File: src/rtl/tug_pkg.sv
// Package tug_pkg
// Shared types and constants for the tug-of-war match controller:
//   match_state_t  - match sequencing states (PLAY, SCORED, DONE)
//   WIN_*          - encodings for the winner output
//   SEG_DIGIT      - active-low 7-segment patterns {g,f,e,d,c,b,a} for 0..9
//   SEG_BLANK      - all segments off
package tug_pkg;

  typedef enum logic [1:0] {
    PLAY   = 2'd0,
    SCORED = 2'd1,
    DONE   = 2'd2
  } match_state_t;

  localparam logic [1:0] WIN_NONE = 2'b00;
  localparam logic [1:0] WIN_P1   = 2'b01;
  localparam logic [1:0] WIN_P2   = 2'b10;

  localparam logic [6:0] SEG_DIGIT [0:9] = '{
    7'b1000000,  // 0
    7'b1111001,  // 1
    7'b0100100,  // 2
    7'b0110000,  // 3
    7'b0011001,  // 4
    7'b0010010,  // 5
    7'b0000010,  // 6
    7'b1111000,  // 7
    7'b0000000,  // 8
    7'b0010000   // 9
  };

  localparam logic [6:0] SEG_BLANK = 7'b1111111;

endpackage

File: src/rtl/match_controller_seg7_digit.sv
// Module seg7_digit
// Converts a 4-bit binary value to active-low 7-segment drive {g,f,e,d,c,b,a}.
// Values 10..15 have no decimal glyph and are shown blank.
//   value  in  4  binary digit
//   seg    out 7  active-low segments
module seg7_digit
  import tug_pkg::*;
(
  input  logic [3:0] value,
  output logic [6:0] seg
);

  always_comb begin
    // NOTE: every signal written in always_comb is assigned a default first,
    // so no path through the block leaves it unassigned and no latch is inferred.
    seg = SEG_BLANK;
    if (value <= 4'd9) seg = SEG_DIGIT[value];
  end

endmodule

File: src/rtl/match_controller.sv
// Module match_controller
// Sequences a multi-point tug-of-war match. In PLAY it watches the end LEDs
// and the player buttons for a point; after a point the field is frozen and
// recentred for HOLD_CYCLES cycles (SCORED); at WIN_SCORE the match ends
// (DONE) until both players press together to restart.
// All outputs derive from registered state only.
//   clk         in   system clock
//   reset       in   asynchronous, active-low reset
//   L, R        in   player presses (one-cycle pulses, synchronised)
//   LED9, LED1  in   leftmost / rightmost playfield LED lit
//   play_en     out  playfield may move (PLAY only)
//   field_clr   out  playfield returns to centre (SCORED, DONE)
//   score1/2    out  binary scores 0..WIN_SCORE
//   hex_p1/p2   out  scores as active-low 7-segment digits
//   match_over  out  high in DONE
//   winner      out  00 none, 01 player 1, 10 player 2
module match_controller
  import tug_pkg::*;
#(
  parameter int WIN_SCORE   = 7,
  parameter int HOLD_CYCLES = 4
) (
  input  logic       clk,
  input  logic       reset,
  input  logic       L,
  input  logic       R,
  input  logic       LED9,
  input  logic       LED1,
  output logic       play_en,
  output logic       field_clr,
  output logic [3:0] score1,
  output logic [3:0] score2,
  output logic [6:0] hex_p1,
  output logic [6:0] hex_p2,
  output logic       match_over,
  output logic [1:0] winner
);

  localparam int         HW        = $clog2(HOLD_CYCLES + 1);
  localparam logic [HW-1:0] HOLD_INIT = HW'(HOLD_CYCLES - 1);
  localparam logic [3:0] WIN_LAST  = 4'(WIN_SCORE - 1);

  generate
    if (WIN_SCORE < 1 || WIN_SCORE > 9) begin : g_bad_win
      $error("match_controller: WIN_SCORE must be in 1..9");
    end
    if (HOLD_CYCLES < 1) begin : g_bad_hold
      $error("match_controller: HOLD_CYCLES must be >= 1");
    end
  endgenerate

  match_state_t  state_q, state_d;
  logic [3:0]    score1_d, score2_d;
  logic [1:0]    winner_d;
  logic [HW-1:0] hold_q, hold_d;
  logic          p1_pt, p2_pt;

  always_comb begin
    state_d  = state_q;
    score1_d = score1;
    score2_d = score2;
    winner_d = winner;
    hold_d   = hold_q;
    // Simultaneous presses cancel, so the two point conditions never overlap.
    p1_pt    = LED9 & L & ~R;
    p2_pt    = LED1 & R & ~L;

    unique case (state_q)
      PLAY: begin
        if (p1_pt) begin
          score1_d = score1 + 4'd1;
          if (score1 == WIN_LAST) begin
            winner_d = WIN_P1;
            state_d  = DONE;
          end else begin
            hold_d  = HOLD_INIT;
            state_d = SCORED;
          end
        end else if (p2_pt) begin
          score2_d = score2 + 4'd1;
          if (score2 == WIN_LAST) begin
            winner_d = WIN_P2;
            state_d  = DONE;
          end else begin
            hold_d  = HOLD_INIT;
            state_d = SCORED;
          end
        end
      end
      SCORED: begin
        // Entry loads HOLD_CYCLES-1 and exit happens on zero, giving exactly
        // HOLD_CYCLES cycles here.
        if (hold_q == '0) state_d = PLAY;
        else              hold_d  = hold_q - 1'b1;
      end
      DONE: begin
        if (L && R) begin
          score1_d = '0;
          score2_d = '0;
          winner_d = WIN_NONE;
          hold_d   = HOLD_INIT;
          state_d  = SCORED;
        end
      end
      default: state_d = PLAY;
    endcase
  end

  always_ff @(posedge clk or negedge reset) begin
    // NOTE: sequential state uses non-blocking assignments so every register
    // samples the pre-edge values, independent of statement order.
    if (!reset) begin
      state_q <= PLAY;
      score1  <= '0;
      score2  <= '0;
      winner  <= WIN_NONE;
      hold_q  <= '0;
    end else begin
      state_q <= state_d;
      score1  <= score1_d;
      score2  <= score2_d;
      winner  <= winner_d;
      hold_q  <= hold_d;
    end
  end

  assign play_en    = (state_q == PLAY);
  assign field_clr  = (state_q != PLAY);
  assign match_over = (state_q == DONE);

  seg7_digit u_hex_p1 (.value(score1), .seg(hex_p1));
  seg7_digit u_hex_p2 (.value(score2), .seg(hex_p2));

endmodule

File: config.mk
export PLATFORM = asap7
export DESIGN_NAME = match_controller
export DESIGN_NICKNAME = d
export VERILOG_FILES = /design/src/rtl/tug_pkg.sv /design/src/rtl/match_controller_seg7_digit.sv /design/src/rtl/match_controller.sv
export SDC_FILE = /design/constraint.sdc
export NUM_CORES = 1
export LEC_CHECK = 0
export BUFFER_PORTS_ARGS = -buffer_cell BUFx2_ASAP7_75t_R
export CAP_MARGIN = 10
export CELL_PAD_IN_SITES_DETAIL_PLACEMENT = 1
export CELL_PAD_IN_SITES_GLOBAL_PLACEMENT = 1
export CORE_MARGIN = 1.2
export CORE_UTILIZATION = 42
export CORNER = WC
export DETAILED_ROUTE_END_ITERATION = 16
export PLACE_DENSITY_LB_ADDON = 0.1
export SYNTH_ARGS = -nofsm -noshare
export SYNTH_HDL_FRONTEND = slang
export SYNTH_HIERARCHICAL = 1
export SYNTH_MINIMUM_KEEP_SIZE = 0
export SYNTH_SLANG_ARGS = --single-unit
File: constraint.sdc
# times in ps, capacitances in fF
create_clock -name clk -period 410 [get_ports clk]
set_clock_uncertainty 5 [all_clocks]
set_input_delay 20.5 -clock clk [delete_from_list [all_inputs] [get_ports clk]]
set_output_delay 20.5 -clock clk [all_outputs]
set_load 3 [all_outputs]
==> results.ini, run 1 <==
[pwr]
swShare_pct = 46.7
seq_power_share_pct = 18.0
power_density_mw_per_mm2 = 15000
p_leak_uw = 0.251
p_sw_uw = 169
p_clk_share_pct = 5.0
combPwrFrac_pct = 77.0
p_int_uw = 193
irDropWorstVdd_v = 0.00534

[synthesis]
synthFlopType = DFFASRHQNx1
yosys_warnings = 34
ys_seq_area_share_pct = 31.1
synth_most_common_cell = INVx1
synth.area.top_cells = DFFASRHQNx1, AND2x2, AO21x1, AND3x1, INVx1
netlist_area_sq_um = 18.3
yosysTopAreaCell = DFFASRHQNx1
async_reset_ff_share_pct = 100
postSynthAreaPerCell_sq_um = 0.124
synth.ff_latch_count = 15
synth_top_area_share_pct = 31.1
netlist_instances = 148
netlist_top_cells_count = INVx1, DFFASRHQNx1, AND2x2, AO21x1, AND3x1
synth.distinct_cells = 33

[cells_and_area]
drive_gt1_share_pct = 49.1
area_growth_pct = 32.5
antenna_cells = 0
multi_input_area_sq_um = 10.8
nets = 223
seq_area_sq_um = 5.69
fin_util_pct = 59.8
num-fill-cells = 334

[worst_setup_path]
critPathKind = flop to output pin
cp_max_fo = 8
cp.required_ps = 385
end_kind = output pin
cp-start-kind = flop
crit_arrival_ps = 372

[floorplanning]
floorplan.rows = 23
core-area_sq_um = 40.6
io_pins = 33
dieArea_sq_um = 81.1
chipHeight_microns = 9.00
start_util_pct = 45.1
die_w_microns = 9.00

[placement]
dp_hpwl_microns = 334
gp_congestion = 0.500
port_buffers = 32

[grt]
grt_first_pass_wirelength_microns = 701
overflow = 0
grt_pass1_vias = 1545
grt_util_all_layers_pct = 6.68
grt_max_degree = 16

[min_path]
min-delay-path-class = input pin to flop

[route]
drc = 0
firstDrtPassIters = 2
viasPerCell = 6.01
vias = 1574
wl_per_cell_microns = 1.66
routed_wl_microns = 434
drtIter0Drc = 33
postRouteAntennaNets = 0

[sta]
fin_crit_ps = 397
max_slew_margin_pct = 67.3
timing.final.crit_share_pct = 96.9
holdWs_ps = 11.8
finalHoldViolations = 0
drv_slew = 0
setup_violations = 0
tightest_slew_ps = 105
setup_tns_ps = 0
max_freq_ghz = 2.52
rsz0062_at_grt = yes

[job]
drv_cap = 0

[clock_tree]
numCtsBuffers = 3
clock_sinks = 15
clk_path_buf_depth = 2
cts.clk_slew.worst_paths_ps = 41
cts_tree = done
insertion_delay_ps = 64
htreeDepth = 1
cts_root_buffer = BUFx2

[outcome]
status = completed

==> sequential cells by signal, indices dropped and copies added, names as in the netlist <==
signal	flops
state_q	2
score2	4
hold_q	3
winner	2
score1	4
==> path summary, 6_finish.rpt <==
check / from / slack, ps / cells after the start / to
setup / recovery: score1[0]$_DFFE_PN0P_ / 13 / 5 / hex_p1[0]
hold / removal: R / 12 / 4 / state_q[1]$_DFFE_PN0P_
setup reg to reg: state_q[0]$_DFFE_PN0P_ / 20 / 5 / score1[3]$_DFFE_PN0P_
hold reg to reg: hold_q[2]$_DFFE_PN0P_ / 76 / 1 / hold_q[2]$_DFFE_PN0P_
max in group asynchronous: reset / 341 / 4 / winner[1]$_DFFE_PN0P_
min in group asynchronous: reset / 26 / 4 / hold_q[0]$_DFFE_PN0P_
==> routing by layer <==
metal | wire (microns) | GRT usage, %
M6 | 0 | 0
M3 | 236 | 14.7
M7 | 0 | 0
M4 | 31 | 2.59
M5 | 14 | 1.24
M2 | 151 | 13.8
==> through the flow <==
| step | cell area, sq um | setup slack [ps] | total power, uW | cells |
|---|---|---|---|---|
| 2_1_floorplan | 18.9 | 19.8 | 264 | 162 |
| 3_3_place_gp | 22.6 | 31.5 | 323 | 243 |
| 3_5_place_dp | 22.6 | 25.8 | 328 | 243 |
| 4_1_cts | 23.5 | 0.972 | 352 | 254 |
| 5_1_grt | 24.3 | -6.82 | 382 | 262 |
| 6_report | 24.3 | 12.8 | 363 | 262 |
==> layout by cell type, fill, tap and decap left out <==
master | synthesis | layout
XNOR2x2 | 4 | 4
XNOR2x1 | 2 | 2
AO32x1 | 1 | 1
AO22x1 | 4 | 4
OR5x1 | 1 | 1
AND5x1 | 1 | 1
NAND2x1 | 6 | 6
AND2x2 | 14 | 14
BUFx4f | 0 | 1
OR2x2 | 1 | 1
BUFx2 | 1 | 54
INVx3 | 3 | 4
AND3x2 | 1 | 1
AND4x1 | 3 | 3
OR2x4 | 2 | 2
OR3x1 | 4 | 4
AOI21x1 | 4 | 4
OA211x2 | 1 | 1
OA21x2 | 3 | 3
TIEHIx1 | 1 | 15
AO221x2 | 4 | 4
NAND2x2 | 1 | 1
DFFASRHQNx1 | 15 | 15
OAI21x1 | 4 | 4
AO21x1 | 14 | 14
INVx2 | 1 | 8
NOR2x2 | 4 | 4
AND3x1 | 11 | 11
BUFx6f | 3 | 1
BUFx3 | 1 | 3
NOR2x1 | 6 | 6
INVx1 | 21 | 13
OAI22x1 | 1 | 1
OR4x1 | 5 | 5
==> kinds of logic (layout without fill, tap and decap cells) <==
| group | count (synthesis) | after routing | share of synthesized area, % |
|---|---|---|---|
| xor+xnor | 6 | 6 | 5.41 |
| buf+inv | 30 | 84 | 9.79 |
| compound gates | 36 | 36 | 21.9 |
| other cells | 1 | 15 | 0.239 |
| simple gates | 60 | 60 | 31.6 |
| flops | 15 | 15 | 31.1 |
==> timing repair <==
action,4_1_cts,5_1_grt
endpoints found under the hold margin,16,2
gates resized for setup,5,10
setup buffers,3,8
hold buffers,4,1
pin swaps,0,1
endpoints found under the setup margin,12,8
gates cloned,0,0
==> power groups by stage <==
| stage | Sequential, uW | Clock (uW) | Combinational [uW] |
|---|---|---|---|
| final | 65.3 | 18.2 | 280 |
| after global routing | 66.7 | 20.3 | 295 |
| after CTS | 64.4 | 18.7 | 269 |
| after detailed placement | 66.5 | 0 | 261 |
| after global placement | 65.9 | 0 | 257 |
| after floorplan | 64.7 | 0 | 199 |
==> area by class of cell <==
class	count	share of cell area, %
clock buffers	4	1.20
inverters	25	5.47
multi-input cells	102	44.5
flip-flops and latches	15	23.4
well taps	46	5.53
tie cells	15	2.70
repair buffers	55	17.2
==> worst max-delay path, stage by stage (launching register included) <==
cell	delay, ps
DFFASRHQNx1	128
INVx3	41
BUFx2	37
INVx1	11
AO221x2	51
BUFx2	38
Power figures use the tool's default switching activity.
==> run 2: changes to the inputs <==
--- a/config.mk
+++ b/config.mk
@@ -16,6 +16,4 @@
 export PLACE_DENSITY_LB_ADDON = 0.1
 export SYNTH_ARGS = -nofsm -noshare
 export SYNTH_HDL_FRONTEND = slang
-export SYNTH_HIERARCHICAL = 1
-export SYNTH_MINIMUM_KEEP_SIZE = 0
 export SYNTH_SLANG_ARGS = --single-unit
==> results.ini, run 2 <==
[sta]
rsz0062_at_grt = yes
setup_tns_ps = 0  ; unchanged
max_slew_margin_pct = 65.6  ; -1.7 points
timing.final.crit_share_pct = 97.1  ; +0.18 points
drv_slew = 0  ; unchanged
finalHoldViolations = 0  ; unchanged
tightest_slew_ps = 110  ; +5.55 ps
setup_violations = 0  ; unchanged
holdWs_ps = 8.39  ; -3.41 ps
setup_ws_ps = 12.1  ; -0.747 ps
max_freq_ghz = 2.51  ; -0.19%
fin_crit_ps = 398  ; +0.747 ps

[worst_setup_path]
crit_arrival_ps = 372  ; about the same
crit_chain = BUFx3 -> OR3x1 -> NAND2x1 -> OR2x2 -> BUFx2
cp_max_fo = 4  ; -4
critPathBufInv = 2  ; -2
critPathLaunch = score1[0]$_DFFE_PN0P_
cp_top_family = simple AND/OR/NAND/NOR gates
timing.rr.start = state_q[1]$_DFFE_PN0P_
end_kind = output pin
critPathKind = flop to output pin
critPathMaxStageDelay_ps = 114  ; -14 ps
cp.required_ps = 385  ; about the same
crit_slowest_cell = DFFASRHQNx1
cp-start-kind = flop

[job]
drv_cap = 0  ; unchanged

[cells_and_area]
nets = 225  ; +0.90%
largestRegisters = score1: 4 flops, score2: 4 flops, hold_q: 3 flops
antenna_cells = 0  ; unchanged
instances_no_fill = 264  ; +0.76%
layout_common_cells = BUFx2, AO21x1, DFFASRHQNx1, TIEHIx1, INVx1
layout_commonest_cell = BUFx2
drive_gt1_share_pct = 44.0  ; -5.0 points
fin_util_pct = 58.7  ; -1.1 points
area_growth_pct = 30.4

[pwr]
p_leak_uw = 0.255  ; +1.6%
irDropWorstVdd_v = 0.00320  ; -40%
power_density_mw_per_mm2 = 12500  ; -16%

[grt]
grt_first_pass_wirelength_microns = 716  ; +2.1%
grt_util_all_layers_pct = 6.90  ; +0.22 points
overflow = 0  ; unchanged
grt_pass1_vias = 1518  ; -1.7%
grt_max_degree = 16  ; unchanged

[route]
wl_m4_microns = 42  ; +35%
drtIter0Drc = 16  ; -52%
top_layer = M5
wl_m2_microns = 169  ; +12%
drc = 0  ; unchanged
wl_per_cell_microns = 1.71  ; +3.4%
wl_m3_microns = 230  ; -2.5%
vias = 1605  ; +2.0%
viasPerCell = 6.08  ; +1.2%
routed_wl_microns = 452  ; +4.1%
firstDrtPassIters = 2  ; unchanged
postRouteAntennaNets = 0  ; unchanged

[clock_tree]
numCtsBuffers = 3  ; unchanged
cts.clk_slew.worst_paths_ps = 43  ; +2 ps
htreeDepth = 1  ; unchanged
cts_tree = done
clock_sinks = 15  ; unchanged
clk_path_buf_depth = 2  ; unchanged
cts_root_buffer = BUFx2
insertion_delay_ps = 64  ; about the same

[floorplanning]
chipHeight_microns = 9.00  ; about the same
dieArea_sq_um = 80.9  ; -0.18%
floorplan.rows = 23  ; unchanged
start_util_pct = 45.0  ; -0.11 points
core-area_sq_um = 40.6  ; unchanged
io_pins = 33  ; unchanged
die_w_microns = 9.00  ; about the same

[min_path]
min-delay-path-class = input pin to flop
min_from = L

[synthesis]
netlist_instances = 154  ; +4.1%
synth.ff_latch_count = 15  ; unchanged
yosys_warnings = 1  ; -97%
async_reset_ff_share_pct = 100  ; unchanged
netlist_top_cells_count = AO21x1, DFFASRHQNx1, INVx1
synth.distinct_cells = 30  ; -9.1%
postSynthAreaPerCell_sq_um = 0.119  ; -4.1%
synth.area.top_cells = DFFASRHQNx1, AO21x1, AND2x2, AND3x1, NAND2x1
synth_most_common_cell = AO21x1
synthFlopType = DFFASRHQNx1
yosysTopAreaCell = DFFASRHQNx1
ys_seq_area_share_pct = 31.1  ; +0.074 points
netlist_area_sq_um = 18.3  ; -0.23%
synth_top_area_share_pct = 31.1  ; +0.074 points

[outcome]
status = completed

[placement]
dp.cells = 243  ; unchanged
dp_hpwl_microns = 358  ; +7.1%
port_buffers = 32  ; unchanged
post-place-ws_ps = 35.7  ; +9.85 ps
gp_congestion = 0.498  ; -0.34%

-- run 2: timing repair --
item,in CTS,in global routing
endpoints found under the setup margin,8,8
endpoints found under the hold margin,15,0
resized for setup,1,3
hold buffers,3,0
setup buffers,7,7
pin swaps,0,1
-- run 2: kinds of logic after synthesis --
group / count (synthesis) / synth area share, %
and+or+nand+nor: 66 / 33.4
AOI/OAI and AO/OA: 41 / 23.0
buffers and inverters: 29 / 10.5
DFF: 15 / 31.1
xor gates and xnor gates: 2 / 1.76
other: 1 / 0.239
-- run 2: layout make-up --
| type | instances | area, sq um |
|---|---|---|
| Clock buffer | 4 | 0.292 |
| Fill cell | 341 | 16.8 |
| Inverter | 20 | 1.05 |
| Multi-Input combinational cell | 109 | 10.7 |
| Sequential cell | 15 | 5.69 |
| Tap cell | 46 | 1.34 |
| Tie cell | 15 | 0.656 |
| Timing Repair Buffer | 55 | 4.11 |
-- run 2: worst reg2reg max path: stages, from the launching register on --
cell	delay, ps
DFFASRHQNx1	131
BUFx2	50
AND4x1	24
OR4x1	78
OA211x2	72
AO21x2	41
-- run 2: path summary, 6_finish.rpt --
kind | endpoint | slack, ps | cells after the start
min | state_q[1]$_DFFE_PN0P_ | 8 | 3
min reg2reg | hold_q[2]$_DFFE_PN0P_ | 78 | 1
min in group asynchronous | hold_q[0]$_DFFE_PN0P_ | 23 | 4
max | hex_p1[3] | 12 | 5
max reg2reg | state_q[1]$_DFFE_PN0P_ | 12 | 5
max in group asynchronous | score1[3]$_DFFE_PN0P_ | 343 | 4
-- run 2: per-layer routing --
metal | track usage (%) | vias to the layer above
M1 | - | 634
M2 | 14.0 | 886
M3 | 14.8 | 70
M4 | 2.71 | 15
M5 | 1.90 | 0
M6 | 0 | 0
M7 | 0 | -
-- run 2: where the power goes --
| part | internal, uW | leakage (uW) | total (uW) | switching, uW |
|---|---|---|---|---|
| clock | 7.71 | 0.00377 | 18.8 | 11.1 |
| combinational | 103 | 0.215 | 221 | 118 |
| sequential | 47.1 | 0.0361 | 59.0 | 11.9 |
| total | 158 | 0.255 | 299 | 141 |
-- run 2: through the flow --
stage	cell area, sq um	power, uW
finish	23.8	299
global route	23.8	313
CTS	23.2	291
detailed placement	22.1	267
global placement	22.1	263
floorplan	18.9	222
==> run 3: changes to the inputs <==
--- a/config.mk
+++ b/config.mk
@@ -9,7 +9,7 @@
 export CAP_MARGIN = 10
 export CELL_PAD_IN_SITES_DETAIL_PLACEMENT = 1
 export CELL_PAD_IN_SITES_GLOBAL_PLACEMENT = 1
-export CORE_MARGIN = 1.2
+export CORE_MARGIN = 1.5
 export CORE_UTILIZATION = 42
 export CORNER = WC
 export DETAILED_ROUTE_END_ITERATION = 16
==> results.ini, run 3 (synthesis gave the netlist of run 2 again) <==
[outcome]
status = completed

[worst_setup_path]
timing.rr.start = state_q[1]$_DFFE_PN0P_
crit_slowest_cell = DFFASRHQNx1
cp_max_fo = 4  ; unchanged
cp-start-kind = flop
critPathBufInv = 2  ; unchanged
cp.required_ps = 385  ; about the same
end_kind = output pin
cp_top_family = flip-flops
critPathLaunch = score1[0]$_DFFE_PN0P_
crit_arrival_ps = 371  ; about the same
critPathKind = flop to output pin
critPathMaxStageDelay_ps = 121  ; +7 ps
crit_chain = BUFx3 -> OR3x1 -> NAND2x1 -> OR2x2 -> BUFx2

[clock_tree]
clk_path_buf_depth = 2  ; unchanged
htreeDepth = 1  ; unchanged
cts_root_buffer = BUFx2
cts.clk_slew.worst_paths_ps = 42  ; about the same
clock_sinks = 15  ; unchanged
numCtsBuffers = 3  ; unchanged
insertion_delay_ps = 64  ; about the same
cts_tree = done

[grt]
grt_max_degree = 16  ; unchanged
grt_first_pass_wirelength_microns = 740  ; +3.4%
overflow = 0  ; unchanged
grt_util_all_layers_pct = 6.33  ; -0.57 points
grt_pass1_vias = 1544  ; +1.7%

[sta]
timing.final.crit_share_pct = 96.8  ; -0.29 points
setup_ws_ps = 13.3  ; +1.20 ps
tightest_slew_ps = 107  ; -3.53 ps
max_slew_margin_pct = 66.7  ; +1.1 points
drv_slew = 0  ; unchanged
rsz0062_at_grt = no
fin_crit_ps = 397  ; -1.20 ps
setup_tns_ps = 0  ; unchanged
max_freq_ghz = 2.52  ; +0.30%
setup_violations = 0  ; unchanged
finalHoldViolations = 0  ; unchanged

[pwr]
p_leak_uw = 0.253  ; -0.78%
irDropWorstVdd_v = 0.00363  ; +14%
power_density_mw_per_mm2 = 12500  ; -0.44%

[route]
postRouteAntennaNets = 0  ; unchanged
drc = 0  ; unchanged
vias = 1601  ; -0.25%
drtIter0Drc = 42  ; +26
routed_wl_microns = 462  ; +2.2%
wl_per_cell_microns = 1.76  ; +3.0%
viasPerCell = 6.11  ; +0.51%
firstDrtPassIters = 3  ; +1

[job]
drv_cap = 0  ; unchanged

[cells_and_area]
largestRegisters = score1: 4 flops, score2: 4 flops, hold_q: 3 flops
antenna_cells = 0  ; unchanged
layout_common_cells = BUFx2, AO21x1, DFFASRHQNx1, TIEHIx1, INVx1
area_growth_pct = 29.3
fin_util_pct = 58.2  ; -0.50 points
multi_input_area_sq_um = 10.6  ; -0.55%
num-fill-cells = 340  ; -0.29%
layout_commonest_cell = BUFx2
nets = 223  ; -0.89%
design_area_sq_um = 23.6  ; -0.86%
drive_gt1_share_pct = 44.0  ; -0.055 points
seq_area_sq_um = 5.69  ; unchanged

[floorplanning]
chipHeight_microns = 9.60  ; +6.7%
floorplan.rows = 23  ; unchanged
io_pins = 33  ; unchanged
core-area_sq_um = 40.6  ; unchanged
die_w_microns = 9.60  ; +6.7%
start_util_pct = 45.0  ; unchanged
dieArea_sq_um = 92.1  ; +14%

[placement]
port_buffers = 32  ; unchanged
dp_hpwl_microns = 365  ; +2.0%
post-place-ws_ps = 33.4  ; -2.33 ps
gp_congestion = 0.498  ; about the same
placedInstanceArea_sq_um = 22.0  ; -0.66%

[min_path]
min-delay-path-class = input pin to async pin

[run 3: cell count changes in the layout (fill, tap and decap cells not counted)]
cell	previous run	this run
INVx1	14	13
BUFx6f	1	0
BUFx3	2	6
BUFx2	56	51
AND2x4	2	1
AND2x2	11	12
INVx2	5	6
[run 3: worst reg2reg max path, delay by kind of cell, from the launching register on]
family                 cells  stage delay (ps)
AOI/OAI and AO/OA          2              111
and+or+nand+nor            2              104
buffers and inverters      1               50
DFF                        1              122
[run 3: final cells by class]
| class | count | area share (%) |
|---|---|---|
| timing repair buffer | 53 | 16.7 |
| clock buffer | 4 | 1.23 |
| sequential | 15 | 24.1 |
| tie | 15 | 2.78 |
| inverter | 20 | 4.51 |
| tap | 46 | 5.68 |
| multi-input combinational | 109 | 45.0 |
[run 3: what timing repair did]
action | in CTS | in global routing
setup endpoints to repair | 7 | 8
setup buffers | 9 | 6
endpoints found under the hold margin | 15 | 0
hold buffers | 2 | 0
gates resized for setup | 3 | 2
pin swaps | 0 | 1
[run 3: final timing paths]
kind                                          end  slack [ps]  depth (start not counted)
setup / recovery                        hex_p1[3]          13                          5
hold / removal              hold_q[0]$_DFFE_PN0P_         0.5                          3
setup reg to reg           state_q[1]$_DFFE_PN0P_          20                          5
hold reg to reg             hold_q[2]$_DFFE_PN0P_          77                          1
max in group asynchronous   score1[1]$_DFFE_PN0P_         365                          3
min in group clk           state_q[1]$_DFFE_PN0P_           9                          3
[run 3: metal layers]
| layer | wire length, microns | GRT usage [%] | share of wire [%] |
|---|---|---|---|
| M7 | 0 | 0 | 0 |
| M4 | 45 | 2.22 | 9.7 |
| M5 | 13 | 1.74 | 2.8 |
| M2 | 171 | 13.5 | 37 |
| M3 | 232 | 13.2 | 50 |
| M6 | 0 | 0 | 0 |
[run 3: metrics by stage]
| stage | hold slack, ps | power [uW] | cells |
|---|---|---|---|
| 6_report | 0.520 | 295 | 262 |
| 5_1_grt | 0.665 | 309 | 262 |
| 4_1_cts | 1.25 | 292 | 256 |
| 3_5_place_dp | 35.2 | 265 | 241 |
| 3_3_place_gp | 34.4 | 261 | 241 |
| 2_1_floorplan | -12.7 | 222 | 168 |
[run 3: power breakdown]
part           internal (uW)  total (uW)  switching, uW
registers               47.1        60.8           13.7
clock network           7.71        18.4           10.7
logic                    100         216            116
total                    155         295            140
